The PDK used here is ASAP7 with modified .lib files: the timing, capacitance and power values were changed, while the .lef, .gds and wire RC files are unchanged. All results below are for the modified .lib, and differ from what the original PDK gives.

===== src/rtl/stream_rr_arbiter.sv =====
// Packet-locked round-robin arbiter for one master port of the stream crossbar.
// Optional per-source packet bursting is enabled by defining STREAM_RR_ARB_BURST_EN.
module stream_rr_arbiter #(
    parameter  int unsigned S_DATA_COUNT   = 4,
    parameter  int unsigned MAX_BURST_PKTS = 4,
    localparam int unsigned T_ID___WIDTH   = $clog2(S_DATA_COUNT)
) (
    input  logic                      clk_i,
    input  logic                      rst_i,
    input  logic [S_DATA_COUNT-1:0]   requests_mask_i,
    input  logic [S_DATA_COUNT-1:0]   last_i,
    input  logic                      xfer_i,
    output logic [S_DATA_COUNT-1:0]   grant_o,
    output logic [T_ID___WIDTH-1:0]   id_o,
    output logic                      grant_valid_o,
    output logic                      err_o
);

    if (S_DATA_COUNT < 2 || MAX_BURST_PKTS < 1) begin : g_param_check
        $error("stream_rr_arbiter: S_DATA_COUNT must be >= 2 and MAX_BURST_PKTS >= 1");
    end

    typedef enum logic {
        IDLE,
        LOCKED
    } state_t;

    state_t                    state;
    logic [T_ID___WIDTH-1:0]   ptr;
    logic [T_ID___WIDTH-1:0]   next_ptr;
    logic [T_ID___WIDTH-1:0]   scan_base;
    logic [2*S_DATA_COUNT-1:0] req_rot_full;
    logic [S_DATA_COUNT-1:0]   req_rot;
    logic [T_ID___WIDTH-1:0]   win_off;
    logic [T_ID___WIDTH:0]     win_sum;
    logic [T_ID___WIDTH-1:0]   winner;
    logic                      win_valid;
    logic [S_DATA_COUNT-1:0]   win_onehot;
    logic                      pkt_end;

`ifdef STREAM_RR_ARB_BURST_EN
    localparam int unsigned CNT_W = $clog2(MAX_BURST_PKTS) + 1;
    logic [CNT_W-1:0] burst_cnt;
    logic             burst_retain;

    assign burst_retain = requests_mask_i[id_o] && (32'(burst_cnt) + 32'd1 < MAX_BURST_PKTS);
`endif

    assign pkt_end   = (state == LOCKED) && xfer_i && last_i[id_o];
    assign next_ptr  = (id_o == T_ID___WIDTH'(S_DATA_COUNT - 1)) ? '0 : id_o + 1'b1;
    // While locked, the scan already starts past the current source so a
    // packet end can hand over in the same cycle.
    assign scan_base = (state == LOCKED) ? next_ptr : ptr;

    // Rotating the doubled mask by the base turns the wrap-around scan into a
    // plain lowest-set-bit search that never exceeds S_DATA_COUNT-1.
    assign req_rot_full = {requests_mask_i, requests_mask_i} >> scan_base;
    assign req_rot      = req_rot_full[S_DATA_COUNT-1:0];

    always_comb begin
        win_valid = 1'b0;
        win_off   = '0;
        for (int unsigned k = 0; k < S_DATA_COUNT; k++) begin
            if (!win_valid && req_rot[k[T_ID___WIDTH-1:0]]) begin
                win_valid = 1'b1;
                win_off   = k[T_ID___WIDTH-1:0];
            end
        end
        win_sum = {1'b0, scan_base} + {1'b0, win_off};
        if (win_sum >= (T_ID___WIDTH + 1)'(S_DATA_COUNT)) begin
            win_sum = win_sum - (T_ID___WIDTH + 1)'(S_DATA_COUNT);
        end
        winner     = win_sum[T_ID___WIDTH-1:0];
        win_onehot = {{(S_DATA_COUNT - 1){1'b0}}, 1'b1} << winner;
    end

    always_ff @(posedge clk_i) begin
        if (rst_i) begin
            state         <= IDLE;
            ptr           <= '0;
            grant_o       <= '0;
            id_o          <= '0;
            grant_valid_o <= 1'b0;
            err_o         <= 1'b0;
`ifdef STREAM_RR_ARB_BURST_EN
            burst_cnt     <= '0;
`endif
        end else begin
            if (xfer_i && !grant_valid_o) begin
                err_o <= 1'b1;
            end
            case (state)
                IDLE: begin
                    if (win_valid) begin
                        grant_o       <= win_onehot;
                        id_o          <= winner;
                        grant_valid_o <= 1'b1;
                        state         <= LOCKED;
                    end
                end
                LOCKED: begin
                    if (pkt_end) begin
`ifdef STREAM_RR_ARB_BURST_EN
                        if (burst_retain) begin
                            burst_cnt <= burst_cnt + 1'b1;
                        end else begin
                            burst_cnt <= '0;
`endif
                            ptr <= next_ptr;
                            if (win_valid) begin
                                grant_o <= win_onehot;
                                id_o    <= winner;
                            end else begin
                                grant_o       <= '0;
                                id_o          <= '0;
                                grant_valid_o <= 1'b0;
                                state         <= IDLE;
                            end
`ifdef STREAM_RR_ARB_BURST_EN
                        end
`endif
                    end
                end
                default: state <= IDLE;
            endcase
        end
    end

endmodule

===== config.mk =====
export PLATFORM = asap7
export DESIGN_NAME = stream_rr_arbiter
export DESIGN_NICKNAME = d
export VERILOG_FILES = /design/src/rtl/stream_rr_arbiter.sv
export SDC_FILE = /design/constraint.sdc
export NUM_CORES = 1
export LEC_CHECK = 0
export BC_NLDM_LIB_FILES = /design/modified/asap7sc7p5t_AO_RVT_FF_nldm_211120.lib /design/modified/asap7sc7p5t_INVBUF_RVT_FF_nldm_220122.lib /design/modified/asap7sc7p5t_OA_RVT_FF_nldm_211120.lib /design/modified/asap7sc7p5t_SIMPLE_RVT_FF_nldm_211120.lib /design/modified/asap7sc7p5t_SEQ_RVT_FF_nldm_220123.lib
export BUFFER_PORTS_ARGS = -buffer_cell BUFx2_ASAP7_75t_R
export CORE_MARGIN = 0.75
export CORE_UTILIZATION = 55
export CORNER = BC
export CTS_CLUSTER_DIAMETER = 30
export DETAILED_ROUTE_END_ITERATION = 16
export PLACE_DENSITY = 0.87
export SYNTH_ARGS = -nofsm -noshare
export SYNTH_HDL_FRONTEND = slang
export SYNTH_SLANG_ARGS = --single-unit

===== constraint.sdc =====
# times in ps, capacitances in fF
create_clock -name clk_i -period 306 [get_ports clk_i]
set_input_delay 30.6 -clock clk_i [delete_from_list [all_inputs] [get_ports clk_i]]
set_output_delay 30.6 -clock clk_i [all_outputs]
set_load 1 [all_outputs]

===== asap7_excerpts/config.mk =====
# Excerpt of asap7/config.mk
# A value set with ?= is a default, which the design's own settings replace.
export DONT_USE_CELLS          = *x1p*_ASAP7* *xp*_ASAP7*
export DONT_USE_CELLS          += SDF* ICG*
export IO_PLACER_H             ?= M4
export IO_PLACER_V             ?= M5
export MIN_ROUTING_LAYER       ?= M2
export MIN_CLK_ROUTING_LAYER   ?= M4
export MAX_ROUTING_LAYER       ?= M7

===== asap7_excerpts/tech.lef =====
# Excerpt of asap7/lef/asap7_tech_1x_201209.lef
LAYER M1
  TYPE ROUTING ;
  DIRECTION VERTICAL ;
  PITCH 0.036 ;
  WIDTH 0.018 ;
END M1
LAYER M2
  TYPE ROUTING ;
  DIRECTION HORIZONTAL ;
  WIDTH 0.018 ;
  PITCH 0.045 0.036 ;
END M2
LAYER M3
  TYPE ROUTING ;
  DIRECTION VERTICAL ;
  PITCH 0.036 ;
  WIDTH 0.018 ;
END M3
LAYER M4
  TYPE ROUTING ;
  DIRECTION HORIZONTAL ;
  PITCH 0.048 ;
  WIDTH 0.024 ;
END M4
LAYER M5
  TYPE ROUTING ;
  DIRECTION VERTICAL ;
  PITCH 0.048 ;
  WIDTH 0.024 ;
END M5
LAYER M6
  TYPE ROUTING ;
  DIRECTION HORIZONTAL ;
  PITCH 0.064 ;
  WIDTH 0.032 ;
END M6
LAYER M7
  TYPE ROUTING ;
  DIRECTION VERTICAL ;
  PITCH 0.064 ;
  WIDTH 0.032 ;
  TYPE ROUTING ;
  DIRECTION VERTICAL ;
END M7
# Excerpt of asap7/lef/asap7sc7p5t_28_R_1x_220121a.lef
SITE asap7sc7p5t
  CLASS CORE ;
  SIZE 0.054 BY 0.270 ;
END asap7sc7p5t

===== asap7_excerpts/setRC.tcl =====
# Excerpt of asap7/setRC.tcl
# Resistance in kohm and capacitance in fF, per um of wire. Final timing uses extracted values instead.
set_layer_rc -layer M2 -resistance 4.62311E-02 -capacitance 1.84542E-01
set_layer_rc -layer M3 -resistance 3.63251E-02 -capacitance 1.53955E-01
set_layer_rc -layer M4 -resistance 2.03083E-02 -capacitance 1.89434E-01
set_layer_rc -layer M5 -resistance 1.93005E-02 -capacitance 1.71593E-01
set_layer_rc -layer M6 -resistance 1.18619E-02 -capacitance 1.76146E-01
set_layer_rc -layer M7 -resistance 1.25311E-02 -capacitance 1.47030E-01
set_wire_rc -signal -resistance 3.23151E-02 -capacitance 1.73323E-01
set_wire_rc -clock -resistance 5.13971E-02 -capacitance 1.44549E-01

===== asap7_excerpts/modified/cells.lib =====
/* modified .lib (not the original values) */
/* Excerpt of the modified library that the flow read. It holds, for a selection of cell families,
   the type with the most total area after synthesis of run 1. It also covers part of the worst
   setup path after layout of run 1. Delay tables are given for some arcs of that path, cut to the
   rows and columns near its slews and loads. Of an arc's conditions, only those that set its delay
   on the path are kept. Further tables are examples, with their first few index points only. All
   files have the units and conditions of the first. Other cells, attributes and tables are omitted.
   */
/* /design/modified/asap7sc7p5t_AO_RVT_FF_nldm_211120.lib (modified) */
library (asap7sc7p5t_AO_RVT_FF_nldm_211120) {
  delay_model : table_lookup;
  capacitive_load_unit (1,ff);
  leakage_power_unit : "1pW";
  time_unit : "1ps";
  voltage_unit : "1V";
  nom_voltage : 0.77;
  lu_table_template (delay_template_7x7_x1) {
    variable_1 : input_net_transition;
    variable_2 : total_output_net_capacitance;
  }
  cell (AO33x2_ASAP7_75t_R) {
    area : 0.1458;
    pin (Y) {
      direction : output;
      function : "(A1 * A2 * A3) + (B1 * B2 * B3)";
      timing () {
        related_pin : "B1";
        timing_sense : positive_unate;
        timing_type : combinational;
        when : "(A1 * A2 * !A3 * B2 * B3)";
        cell_rise (delay_template_7x7_x1) {
          index_1 ("20, 40");
          index_2 ("1.44, 2.88");
          values ( \
            "29.0227, 32.6665", \
            "34.4164, 38.1234" \
          );
        }
      }
    }
    pin (A1) {
      direction : input;
      capacitance : 0.671398;
    }
    pin (A2) {
      direction : input;
      capacitance : 0.592208;
    }
    pin (A3) {
      direction : input;
      capacitance : 0.633311;
    }
    pin (B1) {
      direction : input;
      capacitance : 0.712614;
    }
    pin (B2) {
      direction : input;
      capacitance : 0.640943;
    }
    pin (B3) {
      direction : input;
      capacitance : 0.667243;
    }
  }
  cell (AOI21x1_ASAP7_75t_R) {
    area : 0.11664;
    leakage_power () {
      value : 84.8322;
    }
    pin (Y) {
      direction : output;
      function : "(!A1 * !B) + (!A2 * !B)";
    }
    pin (A1) {
      direction : input;
      capacitance : 1.52494;
    }
    pin (A2) {
      direction : input;
      capacitance : 1.34042;
    }
    pin (B) {
      direction : input;
      capacitance : 1.52719;
    }
  }
}
/* /design/modified/asap7sc7p5t_INVBUF_RVT_FF_nldm_220122.lib (modified) */
library (asap7sc7p5t_INVBUF_RVT_FF_nldm_211120) {
  lu_table_template (delay_template_7x7_x1) {
    variable_1 : input_net_transition;
    variable_2 : total_output_net_capacitance;
  }
  power_lut_template (power_template_7x7_x1) {
    variable_1 : input_transition_time;
    variable_2 : total_output_net_capacitance;
  }
  cell (BUFx6f_ASAP7_75t_R) {
    area : 0.1458;
    leakage_power () {
      value : 394.004;
    }
    pin (Y) {
      direction : output;
      function : "A";
      timing () {
        related_pin : "A";
        timing_sense : positive_unate;
        timing_type : combinational;
        cell_rise (delay_template_7x7_x1) {
          index_1 ("5, 10");
          index_2 ("2.88, 5.76");
          values ( \
            "9.27907, 10.689", \
            "10.5868, 11.9896" \
          );
        }
      }
    }
    pin (A) {
      direction : input;
      capacitance : 1.66645;
    }
  }
  cell (INVx1_ASAP7_75t_R) {
    area : 0.04374;
    leakage_power () {
      value : 46.6412;
    }
    pin (Y) {
      direction : output;
      function : "!A";
      timing () {
        related_pin : "A";
        timing_sense : negative_unate;
        timing_type : combinational;
        cell_rise (delay_template_7x7_x1) {
          index_1 ("5, 10");
          index_2 ("0.72, 1.44, 2.88");
          values ( \
            "4.22141, 5.82654, 8.96965", \
            "5.42272, 7.19338, 10.3223" \
          );
        }
      }
      internal_power () {
        related_pin : "A";
        rise_power (power_template_7x7_x1) {
          index_1 ("5, 10");
          index_2 ("0.72, 1.44, 2.88");
          values ( \
            "0.159236, 0.163999, 0.167906", \
            "0.153317, 0.156183, 0.159084" \
          );
        }
      }
    }
    pin (A) {
      direction : input;
      capacitance : 0.642693;
    }
  }
}
/* /design/modified/asap7sc7p5t_OA_RVT_FF_nldm_211120.lib (modified) */
library (asap7sc7p5t_OA_RVT_FF_nldm_211120) {
  lu_table_template (delay_template_7x7_x1) {
    variable_1 : input_net_transition;
    variable_2 : total_output_net_capacitance;
  }
  power_lut_template (power_template_7x7_x1) {
    variable_1 : input_transition_time;
    variable_2 : total_output_net_capacitance;
  }
  cell (OA211x2_ASAP7_75t_R) {
    area : 0.11664;
    leakage_power () {
      value : 199.963;
    }
    pin (Y) {
      direction : output;
      function : "(A1 * B * C) + (A2 * B * C)";
      timing () {
        related_pin : "B";
        timing_sense : positive_unate;
        timing_type : combinational;
        when : "(A1 * A2 * C)";
        cell_fall (delay_template_7x7_x1) {
          index_1 ("5, 10, 20");
          index_2 ("1.44, 2.88, 5.76");
          values ( \
            "23.0138, 25.6048, 29.7206", \
            "24.439, 27.0271, 31.1523", \
            "27.254, 29.8457, 33.9726" \
          );
        }
      }
      internal_power () {
        related_pin : "C";
        when : "(!A1 * A2 * B)";
        rise_power (power_template_7x7_x1) {
          index_1 ("5, 10");
          index_2 ("1.44, 2.88, 5.76");
          values ( \
            "0.253965, 0.260604, 0.270822", \
            "0.251609, 0.258024, 0.268331" \
          );
        }
      }
    }
    pin (A1) {
      direction : input;
      capacitance : 0.551989;
    }
    pin (A2) {
      direction : input;
      capacitance : 0.581827;
    }
    pin (B) {
      direction : input;
      capacitance : 0.445757;
    }
    pin (C) {
      direction : input;
      capacitance : 0.456206;
    }
  }
}
/* /design/modified/asap7sc7p5t_SIMPLE_RVT_FF_nldm_211120.lib (modified) */
library (asap7sc7p5t_SIMPLE_RVT_FF_nldm_250407) {
  lu_table_template (delay_template_7x7) {
    variable_1 : input_net_transition;
    variable_2 : total_output_net_capacitance;
  }
  cell (AND2x2_ASAP7_75t_R) {
    area : 0.08748;
    cell_leakage_power : 88.6478;
    leakage_power () {
      value : 88.6478;
    }
    pin (Y) {
      direction : output;
      function : "(A * B)";
    }
    pin (A) {
      direction : input;
      capacitance : 0.74084;
    }
    pin (B) {
      direction : input;
      capacitance : 0.755884;
    }
  }
  cell (AND2x4_ASAP7_75t_R) {
    area : 0.1458;
    pin (Y) {
      direction : output;
      function : "(A * B)";
      timing () {
        related_pin : "B";
        timing_sense : positive_unate;
        timing_type : combinational;
        cell_rise (delay_template_7x7) {
          index_1 ("5, 10, 20");
          index_2 ("2.88, 5.76");
          values ( \
            "10.8179, 12.7398", \
            "11.9399, 13.8588", \
            "13.9251, 15.8553" \
          );
        }
      }
    }
    pin (A) {
      direction : input;
      capacitance : 1.47806;
    }
    pin (B) {
      direction : input;
      capacitance : 1.42436;
    }
  }
  cell (NAND2x1_ASAP7_75t_R) {
    area : 0.08748;
    cell_leakage_power : 70.1019;
    leakage_power () {
      value : 70.1019;
    }
    pin (Y) {
      direction : output;
      function : "(!A) + (!B)";
      timing () {
        related_pin : "A";
        timing_sense : negative_unate;
        timing_type : combinational;
        cell_fall (delay_template_7x7) {
          index_1 ("40, 80, 160");
          index_2 ("0.72, 1.44");
          values ( \
            "6.61872, 8.42956", \
            "7.36522, 9.81706", \
            "7.11036, 10.5758" \
          );
        }
      }
      timing () {
        related_pin : "B";
        timing_sense : negative_unate;
        timing_type : combinational;
        cell_rise (delay_template_7x7) {
          index_1 ("20, 40, 80, 160");
          index_2 ("2.88, 5.76, 11.52");
          values ( \
            "12.776, 18.5136, 29.8216", \
            "16.8712, 23.596, 34.9671", \
            "22.7063, 31.6081, 45.1909", \
            "31.2242, 42.9394, 60.8856" \
          );
        }
      }
    }
    pin (A) {
      direction : input;
      capacitance : 1.20846;
    }
    pin (B) {
      direction : input;
      capacitance : 1.21022;
    }
  }
  cell (NOR2x1_ASAP7_75t_R) {
    area : 0.08748;
    cell_leakage_power : 52.7538;
    leakage_power () {
      value : 52.7538;
    }
    pin (Y) {
      direction : output;
      function : "(!A * !B)";
      timing () {
        related_pin : "A";
        timing_sense : negative_unate;
        timing_type : combinational;
        cell_rise (delay_template_7x7) {
          index_1 ("5, 10, 20");
          index_2 ("0.72, 1.44, 2.88");
          values ( \
            "6.58985, 8.42458, 12.0131", \
            "7.77353, 9.66682, 13.2732", \
            "9.29849, 11.5558, 15.5631" \
          );
        }
      }
    }
    pin (A) {
      direction : input;
      capacitance : 1.00228;
    }
    pin (B) {
      direction : input;
      capacitance : 1.01585;
    }
  }
  cell (OR3x1_ASAP7_75t_R) {
    area : 0.08748;
    cell_leakage_power : 83.7277;
    leakage_power () {
      value : 83.7277;
    }
    pin (Y) {
      direction : output;
      function : "(A) + (B) + (C)";
    }
    pin (A) {
      direction : input;
      capacitance : 0.862877;
    }
    pin (B) {
      direction : input;
      capacitance : 0.809407;
    }
    pin (C) {
      direction : input;
      capacitance : 0.853074;
    }
  }
  cell (OR4x1_ASAP7_75t_R) {
    area : 0.10206;
    pin (Y) {
      direction : output;
      function : "(A) + (B) + (C) + (D)";
      timing () {
        related_pin : "C";
        timing_sense : positive_unate;
        timing_type : combinational;
        cell_fall (delay_template_7x7) {
          index_1 ("5, 10");
          index_2 ("2.88, 5.76, 11.52");
          values ( \
            "38.1394, 47.4063, 63.9213", \
            "39.1753, 48.4443, 64.9664" \
          );
        }
      }
    }
    pin (A) {
      direction : input;
      capacitance : 0.867148;
    }
    pin (B) {
      direction : input;
      capacitance : 0.810011;
    }
    pin (C) {
      direction : input;
      capacitance : 0.808281;
    }
    pin (D) {
      direction : input;
      capacitance : 0.832185;
    }
  }
  cell (XOR2x2_ASAP7_75t_R) {
    area : 0.16038;
    cell_leakage_power : 290.205;
    leakage_power () {
      value : 290.205;
    }
    pin (Y) {
      direction : output;
      function : "(A * !B) + (!A * B)";
      timing () {
        related_pin : "A";
        timing_sense : non_unate;
        timing_type : combinational;
        cell_rise (delay_template_7x7) {
          index_1 ("5, 10");
          index_2 ("1.44, 2.88, 5.76");
          values ( \
            "21.3585, 23.7489, 27.8181", \
            "22.7152, 25.1094, 29.1778" \
          );
        }
      }
    }
    pin (A) {
      direction : input;
      capacitance : 1.27466;
    }
    pin (B) {
      direction : input;
      capacitance : 1.38463;
    }
  }
}
/* /design/modified/asap7sc7p5t_SEQ_RVT_FF_nldm_220123.lib (modified) */
library (asap7sc7p5t_SEQ_RVT_FF_nldm_220123) {
  lu_table_template (delay_template_7x7) {
    variable_1 : input_net_transition;
    variable_2 : total_output_net_capacitance;
  }
  power_lut_template (passive_power_template_7x1) {
    variable_1 : input_transition_time;
  }
  cell (DFFHQNx1_ASAP7_75t_R) {
    area : 0.2916;
    leakage_power () {
      value : 143.163;
    }
    pin (QN) {
      direction : output;
      function : "IQN";
      timing () {
        related_pin : "CLK";
        timing_sense : non_unate;
        timing_type : rising_edge;
        cell_rise (delay_template_7x7) {
          index_1 ("10, 20, 40");
          index_2 ("5.76, 11.52, 23.04");
          values ( \
            "42.0353, 54.6528, 78.6646", \
            "44.0732, 56.6792, 80.6985", \
            "47.0032, 59.6091, 83.6318" \
          );
        }
      }
    }
    pin (CLK) {
      direction : input;
      capacitance : 0.615972;
      internal_power () {
        when : "(!D * !QN)";
        fall_power (passive_power_template_7x1) {
          index_1 ("5, 10");
          values ( \
            "0.452562, 0.448909" \
          );
        }
      }
    }
    pin (D) {
      direction : input;
      capacitance : 0.733193;
    }
    ff (IQN,IQNN) {
      clocked_on : "CLK";
      next_state : "!D";
    }
  }
}

The following results are with the modified .lib, not the original.
* Use of the excerpt's cells after synthesis of run 1 *
cells by type
  cell              number  total area (um^2)
  DFFHQNx1          11      3.208
  OA211x2           8       0.933
  INVx1             17      0.744
  NAND2x1           8       0.700
  OR3x1             6       0.525
  AND2x2            4       0.350
  AOI21x1           3       0.350
  OR4x1             3       0.306
  BUFx6f            2       0.292
  NOR2x1            2       0.175
  XOR2x2            1       0.160
  AND2x4            1       0.146
  AO33x2            1       0.146
  other types (11)  26      2.712
  total             93      10.745

* Worst setup path after layout of run 1, arc by arc *
Loads are pin plus wire capacitance. Wire resistance can move a delay away from a plain table lookup.

start of the path
  kind = flip-flop to flip-flop
  clock arrival at the launching flip-flop = 25.0 ps

arc by arc
  cell      arc        transitions   input wire delay (ps)  input transition (ps)  fanout  load capacitance (fF)  cell delay (ps)  arrival at the output (ps)
  DFFHQNx1  CLK -> QN  rise -> rise  0.0                    13.5                   8       8.02                   47.3             72.3
  NAND2x1   A -> Y     rise -> fall  1.0                    44.9                   1       0.61                   6.4              79.7
  OA211x2   B -> Y     fall -> fall  0.1                    7.4                    1       0.93                   22.8             102.5
  OR4x1     C -> Y     fall -> fall  0.1                    8.8                    10      10.57                  61.3             163.9
  NAND2x1   B -> Y     fall -> rise  1.1                    71.9                   3       3.18                   22.3             187.3
  AO33x2    B1 -> Y    rise -> rise  0.2                    26.7                   1       1.74                   31.5             219.1
  AND2x4    B -> Y     rise -> rise  0.2                    15.3                   1       0.80                   11.6             230.9

at the end point
  arrival = 230.9 ps
  data required time = 326.7 ps
  setup slack = 95.8 ps

The following results are with the modified .lib, not the original.
==> results of run 1 <==
-- state kept, by name, summed over array words and instances, names as in the netlist --
name	cells
grant_valid_o	1
id_o	2
ptr	2
grant_o	4
state	1
err_o	1
-- per-stage QoR --
stage / power, mW / hold WS [ps] / cell area [um^2]
final: 0.130 / 14.0 / 12.9
after detailed placement: 0.0974 / 39.8 / 12.6
after CTS: 0.130 / 13.9 / 12.9
after floorplan: 0.0878 / 27.9 / 10.7
after global routing: 0.135 / 12.9 / 12.9
after global placement: 0.0969 / 39.3 / 12.6
-- routing by layer --
metal	global-route usage	vias to the layer above
M7	0	-
M6	0	0
M5	0.0141	0
M4	0.0333	12
M3	0.150	56
M2	0.145	410
M1	-	359
-- power breakdown --
group | total [mW] | internal, mW | switching, mW
Sequential | 0.0430 | 0.0379 | 0.00512
Clock | 0.0333 | 0.0128 | 0.0204
Combinational | 0.0535 | 0.0256 | 0.0278
-- synthesized netlist by cell type, drive strengths merged --
library cell / instances / area [um^2]
OA211: 8 / 0.933
AND3: 3 / 0.262
BUF: 3 / 0.379
AND2: 5 / 0.496
AO22: 2 / 0.262
INV: 18 / 0.802
OA21: 5 / 0.510
OAI21: 4 / 0.467
AO32: 2 / 0.262
AND4: 1 / 0.102
NAND2: 8 / 0.700
AO21: 3 / 0.262
OR3: 6 / 0.525
OR2: 3 / 0.262
XOR2: 1 / 0.160
NOR2: 2 / 0.175
AO33: 1 / 0.146
DFFHQN: 11 / 3.21
AOI21: 3 / 0.350
OR4: 3 / 0.306
AOI211: 1 / 0.175
-- final timing paths --
kind,start,endpoint,slack (ps)
hold / removal,rst_i,grant_valid_o,14
setup / recovery,id_o[0],id_o[1],96
setup reg to reg,id_o[0],id_o[1],96
hold reg to reg,grant_valid_o,grant_valid_o,40
-- logic make-up (layout without fill, tap and decap cells) --
group | Yosys count | count (layout) | synth area share
AND/OR/NAND/NOR | 31 | 31 | 0.263
buffers and inverters | 21 | 40 | 0.110
AO/OA/AOI/OAI | 29 | 29 | 0.313
XOR/XNOR | 1 | 1 | 0.0149
flip-flops | 11 | 11 | 0.299
-- worst max-delay path, stage by stage, from the launching register on --
cell and delay [ps]:
DFFHQNx1 47, NAND2x1 6, OA211x2 23, OR4x1 61, NAND2x1 22, AO33x2 32
AND2x4 12
-- layout make-up --
cell class | count | area, um^2 | share of cell area
flip-flops and latches | 11 | 3.21 | 0.249
repair buffers | 18 | 1.31 | 0.102
well taps | 32 | 0.933 | 0.0725
clock inverters | 1 | 0.0437 | 0.00340
multi-input cells | 61 | 6.36 | 0.494
clock buffers | 3 | 0.219 | 0.0170
inverters | 18 | 0.802 | 0.0623
-- cells in the final DEF, fill, tap and decap left out, drive strengths merged --
cell,synthesis,final
OR3,6,6
AO33,1,1
AND3,3,3
OR2,3,3
AOI211,1,1
NAND2,8,8
DFFHQN,11,11
OA211,8,8
OAI21,4,4
AO32,2,2
AND2,5,5
AO21,3,3
NOR2,2,2
BUF,3,21
XOR2,1,1
OA21,5,5
AO22,2,2
AOI21,3,3
AND4,1,1
OR4,3,3
INV,18,19
==> impl_metrics.ini, run 1 <==
[power]
leakage_nw = 9.30
ir_worst_vdd_mv = 3.77
power_density_nw_per_um2 = 10100

[placed_design]
gp_congestion = 0.500
dp_worst_setup_slack_ps = 92.8
dp_cells = 140
io_buffers = 18
dp_hpwl_um = 148

[critical_path]
critPathCaptureType = flip-flop
cp-start-kind = flip-flop
crit_arrival_ps = 231
rr_worst_depth = 6
cp_max_fo = 10
path_class = reg -> reg
cp_data_required_time_ps = 327

[timing]
timing.fmax_ghz = 4.76
slew_headroom = 0.751
finalCritPeriodShare = 0.687
slew_violations = 0
tns_ps = 0
timing.final.ws_setup_ps = 95.8
finClkSkew_ps = 1.18
setup_violations = 0
fin_crit_ps = 210
worstMarginPinSlew_ps = 79.7
rsz0062_at_grt = false
finalHoldViolations = 0

[clock_network]
htree_levels = 1
clkLatencyLatePin_ps = 25
cts.clk_slew.worst_paths_ps = 14
post-cts-setup-buffers = 0
cts_buffer_depth = 2
clock_sinks = 11
holdBufCountCts = 0
cts_tree = built
cts_resized = 0
root_buffer = BUFx2
cts_buffers = 3

[global_routing]
grt.total_usage = 0.0704
grt_pass1_wl_um = 315
grt_overflow = 0
grt_max_degree = 11
grt_pass1_vias = 812

[drt]
dr.pass1.iters = 2
first_iter_violations = 18
viasPerCell = 5.81
top_layer = M5
wl_per_cell_um = 1.24
remaining_drc_errors = 0
wl_m4_um = 16
drt-m2-wl_um = 62
dr_total_vias = 837
ant_nets = 0
route.m3.wl_um = 94
routed_wl_um = 178

[die]
fp.dieArea_um2 = 35.0
die_h_um = 5.92
fp.dieW_um = 5.92
initial_utilization = 0.569
num_rows = 16
ios = 19
core_area_um2 = 18.9

[synthesis]
synthCells = 93
synth_area_um2 = 10.7
syn_avg_cell_area_um2 = 0.116
ys_seq_elements = 11
yosysWarnings = 1
ys_types = 24
synth.net_count = 104
yosysSeqAreaShare = 0.299

[layout]
fillers = 113
antenna_cells = 0
nets = 124
syn2layout_area_growth_pct = 19.8
drive_above_1_share = 0.420
utilization = 0.681
final_cells = 144

[worst_hold_path]
min_path_cells = 2
hp-class = in -> reg

[outcome]
status = complete, no violations

[flow_run]
cap_violations = 0
No activity file was read; power rests on OpenSTA's default activity.
==> inputs of run 2 (changes only) <==
--- a/config.mk
+++ b/config.mk
@@ -8,11 +8,11 @@
 export BC_NLDM_LIB_FILES = /design/modified/asap7sc7p5t_AO_RVT_FF_nldm_211120.lib /design/modified/asap7sc7p5t_INVBUF_RVT_FF_nldm_220122.lib /design/modified/asap7sc7p5t_OA_RVT_FF_nldm_211120.lib /design/modified/asap7sc7p5t_SIMPLE_RVT_FF_nldm_211120.lib /design/modified/asap7sc7p5t_SEQ_RVT_FF_nldm_220123.lib
 export BUFFER_PORTS_ARGS = -buffer_cell BUFx2_ASAP7_75t_R
 export CORE_MARGIN = 0.75
-export CORE_UTILIZATION = 55
+export CORE_UTILIZATION = 48
 export CORNER = BC
 export CTS_CLUSTER_DIAMETER = 30
 export DETAILED_ROUTE_END_ITERATION = 16
-export PLACE_DENSITY = 0.87
+export PLACE_DENSITY = 0.81
 export SYNTH_ARGS = -nofsm -noshare
 export SYNTH_HDL_FRONTEND = slang
 export SYNTH_SLANG_ARGS = --single-unit
==> constraint.sdc (replaced) <==
# times in ps, capacitances in fF
create_clock -name clk_i -period 184 [get_ports clk_i]
set_input_delay 18.4 -clock clk_i [delete_from_list [all_inputs] [get_ports clk_i]]
set_output_delay 18.4 -clock clk_i [all_outputs]
set_load 1 [all_outputs]
The following results are with the modified .lib, not the original.
==> impl_metrics.ini, run 2 (synthesis results as in run 1) <==
[outcome]
status = finished, violations left
violations = negative setup slack

[critical_path]
rr_endpoint = grant_o[3]
cp_max_fo = 5
crit_slowest_cell = DFFHQNx1
crit_buf_inv = 1
max_stage_delay_ps = 31
cp_data_required_time_ps = 204
crit_family = compound AO/OA/AOI/OAI gates
path_class = reg -> reg
cp-start-kind = flip-flop
critPathCaptureType = flip-flop
r2r_slack_ps = -7
crit_arrival_ps = 211
r2r-start = state
cp_cell_sequence = BUFx6f, AND2x4, OR4x1, OA211x2, AO21x1, AOI211x1, AO32x2
rr_worst_depth = 7

[timing]
finalCritPeriodShare = 1.04
finalHoldViolations = 0
finClkSkew_ps = 1.50
timing.final.ws_setup_ps = -7.45
tns_ps = -19.3
fin_crit_ps = 191
rsz0062_at_grt = true
whs_ps = 10.4
worstMarginPinSlew_ps = 43.9
timing.fmax_ghz = 5.22
slew_violations = 0
slew_headroom = 0.863
setup_violations = 3

[global_routing]
grt_pass1_wl_um = 350
grt_overflow = 0
m2_usage = 0.143
gr-max-usage-layer = M3
grt.total_usage = 0.0736
globalRoutem4Util = 0.0246
grt_max_degree = 10
grt_util_m3 = 0.164
grt_pass1_vias = 937

[die]
fp.dieArea_um2 = 38.8
num_rows = 17
initial_utilization = 0.498
die_h_um = 6.23
fp.dieW_um = 6.23
ios = 19
core_area_um2 = 21.6

[layout]
final_common_cell = BUFx2
layout_common_cells = BUFx2, INVx1, BUFx3
largest_register_ffs = 4
largest-register = grant_o
drive_above_1_share = 0.527
reg.largest.list = grant_o x4, id_o x2, ptr x2
nets = 143
final_cells = 165
syn2layout_area_growth_pct = 39.2
antenna_cells = 0

[power]
ir_worst_vdd_mv = 5.61
leakage_nw = 12.3
power_density_nw_per_um2 = 16400
power_mw = 0.245

[flow_run]
cap_violations = 0

[drt]
dr.pass1.iters = 2
viasPerCell = 5.77
remaining_drc_errors = 0
ant_nets = 0
first_iter_violations = 24
routed_wl_um = 218
wl_per_cell_um = 1.32
dr_total_vias = 952

[clock_network]
clkLatencyLatePin_ps = 26
htree_levels = 1
root_buffer = BUFx2
cts_buffer_depth = 2
cts_buffers = 3
clock_sinks = 11
cts.clk_slew.worst_paths_ps = 15
cts_tree = built

[worst_hold_path]
min_to = state
min_from = rst_i
hp-class = in -> reg
min_path_cells = 3

[placed_design]
dp_hpwl_um = 169
dp_cells = 155
dp_worst_setup_slack_ps = -8.80
io_buffers = 18
gp_congestion = 0.488
## run 2: how the worst max path moves through the flow
stage	from	to	slack, ps	cells after the start
6_report	state	grant_o[3]	-7	7
5_1_grt	id_o[0]	grant_o[1]	-12	7
4_1_cts	state	grant_o[3]	-5	7
3_5_place_dp	state	grant_o[3]	-9	7
3_3_place_gp	id_o[0]	grant_o[3]	-8	7
2_1_floorplan	state	grant_o[1]	-2	7
## run 2: stage by stage
step           utilization  instance area, um^2
2_1_floorplan            -                 10.9
6_report             0.694                 15.0
3_3_place_gp         0.651                 14.0
5_1_grt              0.694                 15.0
4_1_cts              0.675                 14.6
3_5_place_dp         0.651                 14.0
## run 2: worst reg2reg max path: stages (launching register included)
cell	delay [ps]
DFFHQNx1	31
BUFx6f	14
AND2x4	13
OR4x1	30
OA211x2	24
AO21x1	24
AOI211x1	22
AO32x2	27
## run 2: report_power, final
part           leakage [nW]  switching [mW]  total [mW]  internal, mW
clock network         0.220          0.0361      0.0575        0.0214
logic                  10.4          0.0578       0.119        0.0613
registers              1.68         0.00518      0.0682        0.0630
## run 2: per-layer routing
metal,vias to the layer above,wire (um)
M2,492,79
M1,397,-
M6,0,0
M4,17,15
M5,0,12
M7,-,0
M3,46,110
## run 2: layout make-up
type | count | area, um^2
tap | 34 | 0.991
sequential | 11 | 3.21
inverter | 18 | 0.816
timing repair buffer | 37 | 3.19
multi-input combinational | 61 | 6.49
clock buffer | 3 | 0.219
clock inverter | 1 | 0.0437
fill | 118 | 6.60
## run 2: what timing repair did
item | 4_1_cts | 5_1_grt
endpoints found under the setup margin | 3 | 6
endpoints found under the hold margin | 0 | 1
pin swaps | 5 | 9
hold buffers | 0 | 1
resized for setup | 0 | 5
setup buffers | 3 | 2
==> inputs of run 3 (changes only) <==
--- a/config.mk
+++ b/config.mk
@@ -13,6 +13,7 @@
 export CTS_CLUSTER_DIAMETER = 30
 export DETAILED_ROUTE_END_ITERATION = 16
 export PLACE_DENSITY = 0.81
+export REMOVE_ABC_BUFFERS = 1
 export SYNTH_ARGS = -nofsm -noshare
 export SYNTH_HDL_FRONTEND = slang
 export SYNTH_SLANG_ARGS = --single-unit
The following results are with the modified .lib, not the original.
==> impl_metrics.ini, run 3 (synthesis results as in run 1) <==
[layout]
final_cells = 162
syn2layout_area_growth_pct = 36.8
largest-register = grant_o
nets = 140
largest_register_ffs = 4
sequential_cell_area_um2 = 3.25
reg.largest.list = grant_o x4, id_o x2, ptr x2
antenna_cells = 0
final_common_cell = BUFx2
multi_input_area_um2 = 6.44
fin_area_um2 = 14.7
fillers = 122
drive_above_1_share = 0.539
layout_common_cells = BUFx2, INVx1, BUFx3

[clock_network]
cts.clk_slew.worst_paths_ps = 14
clock_sinks = 11
htree_levels = 1
root_buffer = BUFx2
cts_buffers = 3
cts_tree = built
cts_buffer_depth = 2
clkLatencyLatePin_ps = 26

[timing]
timing.fmax_ghz = 5.20
fin_crit_ps = 192
finalHoldViolations = 0
timing.final.ws_setup_ps = -8.14
slew_violations = 0
setup_violations = 4
finClkSkew_ps = 1.51
slew_headroom = 0.865
worstMarginPinSlew_ps = 43.3
rsz0062_at_grt = true
finalCritPeriodShare = 1.04

[global_routing]
grt_pass1_vias = 898
grt_max_degree = 10
grt_pass1_wl_um = 369
grt_overflow = 0
grt.total_usage = 0.0802

[drt]
dr_total_vias = 950
dr.pass1.iters = 2
drt-m2-wl_um = 72
remaining_drc_errors = 0
routed_wl_um = 216
top_layer = M5
route.m3.wl_um = 118
wl_per_cell_um = 1.33
viasPerCell = 5.86
wl_m4_um = 19
first_iter_violations = 3
ant_nets = 0

[die]
num_rows = 17
fp.dieW_um = 6.23
ios = 19
die_h_um = 6.23
initial_utilization = 0.498
core_area_um2 = 21.6
fp.dieArea_um2 = 38.8

[placed_design]
gp_congestion = 0.501
dp_cells = 153
dp_hpwl_um = 169
placed_cell_area_um2 = 13.7
io_buffers = 18

[outcome]
status = finished, violations left
violations = negative setup slack

[power]
leakage_nw = 12.2
power_density_nw_per_um2 = 16400
ir_worst_vdd_mv = 7.64

[critical_path]
crit_arrival_ps = 215
cp_max_fo = 5
crit_slowest_cell = DFFHQNx2
cp-start-kind = flip-flop
cp_cell_sequence = AND2x2, BUFx3, OA21x2, OR4x1, OA211x2, AO33x2, AND2x4
critPathCaptureType = flip-flop
path_class = reg -> reg
max_stage_delay_ps = 41
cp_data_required_time_ps = 207

[flow_run]
cap_violations = 0

[worst_hold_path]
hp-class = in -> reg
run 3: repair_timing:
item	4_1_cts	5_1_grt
hold buffers	0	0
setup buffers	4	1
gates resized for setup	4	5
pin swaps	8	9
hold endpoints to repair	0	0
endpoints found under the setup margin	5	6
run 3: final cells by class:
cell class                 instances  share of cell area
clock buffer                       3              0.0149
multi-input combinational         61               0.438
sequential                        11               0.221
clock inverter                     1             0.00298
tap                               34              0.0675
inverter                          18              0.0546
timing repair buffer              34               0.200
run 3: path summary, 6_finish.rpt:
path                       from            end  slack, ps  cells past startpoint
setup reg to reg          state        id_o[1]         -8                      7
hold reg to reg   grant_valid_o  grant_valid_o         40                      3
hold / removal            rst_i  grant_valid_o          2                      2
setup / recovery          state        id_o[1]         -8                      7
run 3: worst max-delay path: cells and delay by family (launching register included):
kind,cells,cell delay (ps)
AO/OA/AOI/OAI,3,77
buffers and inverters,1,12
flip-flops,1,41
AND/OR/NAND/NOR,3,57
run 3: per-stage QoR:
step | setup slack [ps] | hold slack, ps | utilization | power, mW | setup TNS, ps
6_report | -8.14 | 1.71 | 0.682 | 0.241 | -18.2
2_1_floorplan | -18.3 | 15.7 | - | 0.141 | -95.5
4_1_cts | -5.16 | 1.09 | 0.668 | 0.238 | -20.3
3_3_place_gp | -11.0 | 29.4 | 0.635 | 0.173 | -47.9
5_1_grt | -10.3 | 0.943 | 0.682 | 0.252 | -42.6
3_5_place_dp | -15.4 | 29.4 | 0.635 | 0.175 | -60.8
run 3: where the power goes:
part | leakage [nW] | switching (mW) | internal (mW)
Sequential | 1.80 | 0.00637 | 0.0635
Combinational | 10.2 | 0.0556 | 0.0592
Clock | 0.220 | 0.0353 | 0.0214
run 3: per-layer routing:
layer | global-route usage | vias to the layer above
M6 | 0 | 0
M7 | 0 | -
M2 | 0.151 | 493
M3 | 0.177 | 52
M1 | - | 391
M4 | 0.0386 | 14
M5 | 0.0206 | 0
